### config.mk
export PLATFORM = ihp-sg13g2
export DESIGN_NAME = posit_decode
export DESIGN_NICKNAME = d
export VERILOG_FILES = /design/src/rtl/posit_decode.sv
export SDC_FILE = /design/constraint.sdc
export NUM_CORES = 1
export LEC_CHECK = 0
export BUFFER_PORTS_ARGS = -buffer_cell sg13g2_buf_2
export CORE_MARGIN = 30
export CORE_UTILIZATION = 55
export DETAILED_ROUTE_END_ITERATION = 12
export PLACE_DENSITY = 0.92
export REMOVE_ABC_BUFFERS = 1
export SETUP_SLACK_MARGIN = 0.1
export SLEW_MARGIN = 20
export SYNTH_ARGS = -nofsm -noshare
export SYNTH_HDL_FRONTEND = slang
export SYNTH_SLANG_ARGS = --single-unit
### constraint.sdc
create_clock -name clk -period 1.7 [get_ports clk]
set_input_delay 0.51 -clock clk [delete_from_list [all_inputs] [get_ports clk]]
set_output_delay 0.51 -clock clk [all_outputs]
set_load 0.05 [all_outputs]
### src/rtl/posit_decode.sv
// Two-stage posit field decoder: stage 1 captures sign, magnitude and special flags,
// stage 2 splits regime/exponent/fraction. Define POSIT_DECODE_STATS_EN for counters.
module posit_decode #(
    parameter int N  = 10,
    parameter int ES = 4,
    parameter int RS = 2
) (
    input  logic               clk,
    input  logic               reset,
    input  logic               in_valid,
    output logic               in_ready,
    input  logic [N-1:0]       in_posit,
    output logic               out_valid,
    input  logic               out_ready,
    output logic               out_sign,
    output logic [RS+ES-1:0]   out_scale,
    output logic [N-1-RS-ES:0] out_frac,
    output logic               out_pzero,
    output logic               out_pinf
`ifdef POSIT_DECODE_STATS_EN
    ,
    output logic [15:0]        word_cnt,
    output logic [15:0]        special_cnt
`endif
);
    localparam int FW = N - 1 - RS - ES;
    localparam int SW = RS + ES;
    localparam logic [N-1:0] NAR = {1'b1, {(N-1){1'b0}}};

    // valid/ready: a transfer happens on any rising edge where valid && ready;
    // a producer holds its data stable while valid && !ready.
    logic          s1_valid_q, s1_valid_d;
    logic          sign_q, sign_d;
    logic [N-2:0]  mag_q, mag_d;
    logic          zero_q, zero_d;
    logic          nar_q, nar_d;

    logic          out_valid_q, out_valid_d;
    logic          out_sign_q, out_sign_d;
    logic [SW-1:0] out_scale_q, out_scale_d;
    logic [FW:0]   out_frac_q, out_frac_d;
    logic          out_pzero_q, out_pzero_d;
    logic          out_pinf_q, out_pinf_d;

    logic s2_adv, s1_adv, accept;

    assign s2_adv   = !out_valid_q || out_ready;
    assign s1_adv   = s1_valid_q && s2_adv;
    assign in_ready = reset && (!s1_valid_q || s2_adv);
    assign accept   = in_valid && in_ready;

    logic [N-1:0] full_mag;

    always_comb begin
        s1_valid_d = s1_valid_q;
        sign_d     = sign_q;
        mag_d      = mag_q;
        zero_d     = zero_q;
        nar_d      = nar_q;
        full_mag   = in_posit[N-1] ? -in_posit : in_posit;
        if (in_ready) s1_valid_d = in_valid;
        if (accept) begin
            sign_d = in_posit[N-1];
            mag_d  = full_mag[N-2:0];
            zero_d = (in_posit == '0);
            nar_d  = (in_posit == NAR);
        end
    end

    logic [RS-1:0] reg_bits;
    logic [ES-1:0] exp_bits;
    logic [FW-1:0] frac_bits;
    logic [SW-1:0] dec_scale;
    int            run;
    int            k;
    logic          stop;

    // Regime is a bounded run: it ends at the first opposite bit or at the field edge.
    always_comb begin
        reg_bits  = mag_q[N-2 -: RS];
        exp_bits  = mag_q[N-2-RS -: ES];
        frac_bits = mag_q[FW-1:0];
        run       = 0;
        stop      = 1'b0;
        for (int i = RS - 1; i >= 0; i--) begin
            if (!stop && (reg_bits[i] == reg_bits[RS-1])) run = run + 1;
            else stop = 1'b1;
        end
        k         = reg_bits[RS-1] ? (run - 1) : -run;
        dec_scale = SW'(k * (1 << ES) + int'(exp_bits));
    end

    always_comb begin
        out_valid_d = out_valid_q;
        out_sign_d  = out_sign_q;
        out_scale_d = out_scale_q;
        out_frac_d  = out_frac_q;
        out_pzero_d = out_pzero_q;
        out_pinf_d  = out_pinf_q;
        if (s2_adv) out_valid_d = s1_valid_q;
        if (s1_adv) begin
            if (zero_q || nar_q) begin
                out_sign_d  = 1'b0;
                out_scale_d = '0;
                out_frac_d  = '0;
                out_pzero_d = zero_q;
                out_pinf_d  = nar_q;
            end else begin
                out_sign_d  = sign_q;
                out_scale_d = dec_scale;
                out_frac_d  = {1'b1, frac_bits};
                out_pzero_d = 1'b0;
                out_pinf_d  = 1'b0;
            end
        end
    end

    always_ff @(posedge clk) begin
        if (!reset) begin
            s1_valid_q  <= 1'b0;
            sign_q      <= 1'b0;
            mag_q       <= '0;
            zero_q      <= 1'b0;
            nar_q       <= 1'b0;
            out_valid_q <= 1'b0;
            out_sign_q  <= 1'b0;
            out_scale_q <= '0;
            out_frac_q  <= '0;
            out_pzero_q <= 1'b0;
            out_pinf_q  <= 1'b0;
        end else begin
            s1_valid_q  <= s1_valid_d;
            sign_q      <= sign_d;
            mag_q       <= mag_d;
            zero_q      <= zero_d;
            nar_q       <= nar_d;
            out_valid_q <= out_valid_d;
            out_sign_q  <= out_sign_d;
            out_scale_q <= out_scale_d;
            out_frac_q  <= out_frac_d;
            out_pzero_q <= out_pzero_d;
            out_pinf_q  <= out_pinf_d;
        end
    end

    assign out_valid = out_valid_q;
    assign out_sign  = out_sign_q;
    assign out_scale = out_scale_q;
    assign out_frac  = out_frac_q;
    assign out_pzero = out_pzero_q;
    assign out_pinf  = out_pinf_q;

`ifdef POSIT_DECODE_STATS_EN
    logic [15:0] word_cnt_q, word_cnt_d;
    logic [15:0] special_cnt_q, special_cnt_d;

    // Both counters stick at all-ones rather than wrapping.
    always_comb begin
        word_cnt_d    = word_cnt_q;
        special_cnt_d = special_cnt_q;
        if (out_valid_q && out_ready) begin
            if (word_cnt_q != 16'hFFFF) word_cnt_d = word_cnt_q + 16'd1;
            if ((out_pzero_q || out_pinf_q) && (special_cnt_q != 16'hFFFF))
                special_cnt_d = special_cnt_q + 16'd1;
        end
    end

    always_ff @(posedge clk) begin
        if (!reset) begin
            word_cnt_q    <= '0;
            special_cnt_q <= '0;
        end else begin
            word_cnt_q    <= word_cnt_d;
            special_cnt_q <= special_cnt_d;
        end
    end

    assign word_cnt    = word_cnt_q;
    assign special_cnt = special_cnt_q;
`endif

endmodule

# ---- Yosys cells after proc, flatten, opt, wreduce, memory -nomap -nowiden
# Index checks and enable logic that the tools add are counted.
dict set report totals {
  ff_bits 27
  input_bits 14
  out_inout_bits 15
}
dict set report op_classes {
  n_addsub 4
  eq_ne 2
  muxes 8
  n_reduce_logical 9
}
# cell count
set ops {}
lappend ops {{$eq 10x10->1 const B} 1}
lappend ops {{$logic_not 10->1} 1}
lappend ops {{$mux 9} 1}
lappend ops {{$neg 9->9} 1}
lappend ops {{$add 6x5->6} 1}
lappend ops {{$mux 6} 1}
lappend ops {{$mux 2} 2}
lappend ops {{$mux 4} 1}
lappend ops {{$logic_and 1x1->1} 3}
lappend ops {{$logic_or 1x1->1} 3}
lappend ops {{$mux 1} 3}
lappend ops {{$logic_not 1->1} 2}
lappend ops {{$neg 2->2} 1}
lappend ops {{$sub 2x1->2 const B} 1}
lappend ops {{$eq 1x1->1} 1}

# ---- Logic depth before layout (Yosys ltp)
dict set report logic_depth {
  ltp_word 6
  mapped_depth 5
}

# ---- Worst setup path before layout
# OpenSTA, ideal clock, no wires.
dict set report synth_path {
  path_type {input-to-output}
  from {in reset}
  to {out in_ready}
  arrival_ps 886
  required_time_ps 1190
  setup_slack_ps 304
  path_stages 2
  n_path_buf 1
  path_cell_list {buf_1 -> and2_1}
}
dict set report synth_via {
  elab_chain_cells 1
}
# element line_no
set synth_lines {}
lappend synth_lines {{start, declared} 9} ;# input logic reset,
lappend synth_lines {{$logic_and 1x1->1} 49} ;# assign in_ready = reset && (!s1_valid_q || s2_adv);
lappend synth_lines {{end, declared} 11} ;# output logic in_ready,
# No other way between the ends.

# ---- Final worst setup path
dict set report layout_path {
  from {in out_ready}
  to {out in_ready}
}
dict set report layout_via {
  elab_chain_cells 3
}
# element line_no
set layout_lines {}
lappend layout_lines {{start, declared} 14} ;# input logic out_ready,
lappend layout_lines {{$logic_or 1x1->1} 47} ;# assign s2_adv = !out_valid_q || out_ready;
lappend layout_lines {{$logic_or 1x1->1} 49}
lappend layout_lines {{$logic_and 1x1->1} 49}
# No other way between the ends.

==> summary.md <==
| Metric | Value |
|---|---|
| Status | finished, final reports clean |
| Fin Setup TNS | 0 ns |
| DRC | 0 |
| Die Height | 125 um |
| Synthesized-area fraction occupied by xor and xnor cells | 5.07% |
| Leakage power | about 97 nW |
| Worst Path Buf+Inv | 2 |
| Hold_ws | 0.307 ns |
| Worst Clk Skew | around 0.012 ns |
| Period utilisation layout | 89.0% |
| Number of antenna violations at the first check in global routing | 0 |
| Required time of the critical path | 1.19 ns |
| Pre-antenna DRT Iters | 4 |
| Ys Warns | 1 |
| Clk Tree Root Cell | buf_2 |
| Via count of the first global-routing pass | 1037 |
| Critical path's top delay family | simple AND/OR/NAND/NOR gates |
| Routed via count | 1017 |
| Clk slew on worst S/H paths | roughly 0.07 ns |
| Simple-gate portion of the synthesized area | 17.5% |
| Register bit count reported by yosys | 27 |
| Worst-Margin Slew | 0.464 ns |
| Hold Violations, Final | 0 |
| Crit start category | input pin |
| Post-synthesis average cell area | 18.3 um^2 |
| Total setup violations reported at the end of the flow | 0 |
| Total die area | 0.0155 mm^2 |
| Clock tree from TritonCTS | built |
| Skew-Pair Late Insertion Delay | 0.20 ns |
| Post-Synthesis Cells | 125 |
| Average routed wire per standard cell | between 20 and 25 um |
| Fill cell instance count of the final layout | 195 |
| Setup slack of the most critical reg-to-reg path | 0.54 ns |
| Number of stages on the worst hold path | 2 |
| Count of input and output buffers | 28 |
| Share of layout cells above drive strength 1 | 21.0% |
| Max stage delay cell, worst path | nand3b_1 |
| Final HPWL from detailed placement | around 3.6 mm |
| Max-slew violation count | 0 |
| Clock sink count | 27 |
| Max Buffers Root-to-Sink | 2 |
| Power per unit of standard cell area | 428 mW/mm^2 |
| Area added between synthesis and finish | 21.9% |
| Main combinational cell family by area after synthesis | simple AND/OR/NAND/NOR gates |
| CP peak stage delay | 0.17 ns |
| Last weighted congestion value of the routability-driven placer | 0.511 |
| GRT Residual Overflow | 0 |
| Nets@finish | 201 |
| Setup fix buffers added after clock tree synthesis | 0 |
| Post-layout instance area | 0.00279 mm^2 |
| Number of cells traversed by the worst register-to-register path | 5 |
| Max Clock Freq | 661 MHz |
| Number of core rows | 17 |
| Worst hold endpoint | mag_q[1] |
| Largest voltage drop on the vdd net | 1.58 mV |
| Std-Cell Core Area | 0.00410 mm^2 |
| Origin of the critical flop-to-flop path | s1_valid_q |
| First-pass GRT wire length | 6.85 mm |
| Yosys cell types | 26 |
| DR vias/cell | about 5.5 |
| Well-Tap Cells | 0 |
| Number of max-fanout violations in the final report | 0 |
| I/O pins | 29 |
| Post-CTS Hold Buffers | 0 |
| Setup repair after global routing missed its margin | false |
| Die width | between 100 and 150 um |
| Cell Area, Synth | 0.00229 mm^2 |
| Fin crit period | ~1.5 ns |
| Tightest Hold Check Type | register to register |
| Drt first-iter violations | slightly above 80 |
| Effective utilization at floorplan | 55.9% |
| Max-cap viol count | 0 |
| Portion of the post-synthesis area used by sequential elements | between 50 and 60% |
| Critical path fanouts, max | 4 |
| Ordered list of cells on the worst path | buf_2, nand3b_1, and2_1, buf_2 |
| Crit path top cell by count | buf_2 |
| Share of synthesized area spent on multiplexers | roughly 1.6% |
| Routed wire length | 4.26 mm |
| Arrival time of data at the critical path endpoint | 1.00 ns |
| Crit path capture type | primary output |
| Pin count of the biggest net entering global routing | 9 |
| H-tree lvl count | 2 |
| Antenna diode instance count | 0 |
| Global routing usage summed across all routing layers | 3.96% |
| Critical path class | input pin to primary output |
| Antenna-violating nets left | 0 |
| Max transition margin | 81.5% |
| Placed cell area | between 0.002 and 0.003 mm^2 |
| Cts repair resizes | 0 |
| Capturing point of the worst reg2reg path | mag_q[2] |
| Compound-Gate Fraction of Synth Area | 13.4% |
| Number of buffers created by CTS | 5 |
| Launch instance of the worst min-delay path | mag_q[1] |
[worst max-delay path by stage]
stage	slack, ns	endpoint	start	depth (start not counted)
global placement	0.21	in_ready	out_ready	4
global route	0.16	in_ready	out_ready	4
finish	0.19	in_ready	out_ready	4
floorplan	0.14	nar_q	out_ready	4
detailed placement	0.18	mag_q[3]	out_ready	6
CTS	0.19	in_ready	out_ready	4
[power by group]
group / internal [mW] / switching [mW]
combinational: 0.0406 / 0.0741
clock: 0.0610 / 0.121
sequential: 0.887 / 0.0114
total: 0.989 / 0.206
[routing by layer]
metal	routed length (um)	GRT usage, %	vias up
Metal1	-	-	552
Metal2	2400	10.8	439
Metal3	1740	5.62	26
Metal4	120	0	0
Metal5	0	0	-
[final cells by class]
| class | count | area [um^2] | area share [%] |
|---|---|---|---|
| flip-flops and latches | 27 | 1320 | 47.4 |
| clock inverters | 1 | 5.44 | 0.195 |
| multi-input cells | 84 | 862 | 30.9 |
| inverters | 7 | 38.1 | 1.36 |
| clock buffers | 5 | 45.4 | 1.62 |
| tie cells | 27 | 196 | 7.02 |
| repair buffers | 35 | 323 | 11.6 |
[sequential cells by signal, indices dropped and copies added (netlist names)]
signal and count:
mag_q 9, nar_q 1, out_frac 4, out_pinf 1, out_pzero 1, out_scale 6, out_sign 1, out_valid 1
s1_valid_q 1, sign_q 1, zero_q 1
[placed cells by master, fill, tap and decap left out, drive strengths merged, types with 3 or more instances in the layout]
cell    count
dfrbpq     27
nand3       8
nand2       8
o21ai      12
and2        3
nor4        4
buf        40
nor2       12
a21oi       8
xnor2       3
xor2        5
inv         8
a22oi      10
tiehi      27
[kinds of logic (layout without fill, tap and decap cells)]
group	after synthesis	count (layout)
compound gates	31	31
buf+inv	13	48
other cells	1	27
xor+xnor	8	8
mux	2	2
flops	27	27
simple gates	43	43
[synth_stat cells]
library cell,n,area (um^2)
nor4_1,2,21.8
nor2b_2,1,12.7
nand3b_1,1,12.7
dfrbpq_1,27,1320
nor3_1,1,9.07
or4_1,2,29.0
xnor2_1,3,43.5
tiehi,1,7.26
nand2b_1,1,9.07
nand2_1,8,58.1
a22oi_1,10,108
or2_1,2,18.1
buf_1,2,14.5
and2_1,3,27.2
xor2_1,5,72.6
nor2_1,12,87.1
inv_1,7,38.1
a21o_1,1,12.7
mux2_1,2,36.3
buf_4,2,29.0
buf_2,2,18.1
nor4_2,2,43.5
o21ai_1,12,109
a21oi_2,1,14.5
nand3_1,8,72.6
a21oi_1,7,63.5
[worst reg2reg max path: cells and delay by family (launching register included)]
| kind | cells | stage delay, ns |
|---|---|---|
| flip-flops | 1 | 0.22 |
| AND/OR/NAND/NOR | 2 | 0.38 |
| AO/OA/AOI/OAI | 1 | 0.11 |
| buffers and inverters | 2 | 0.32 |
[per-stage QoR]
step	setup WS (ns)	cells	total power [mW]	utilization (%)
after floorplan	0.140	145	0.980	-
after global placement	0.207	180	1.02	66.8
after detailed placement	0.183	180	1.03	66.8
after CTS	0.191	186	1.20	68.1
after global routing	0.157	186	1.23	68.1
final	0.187	186	1.20	68.1
No activity file was read; power rests on OpenSTA's default activity.
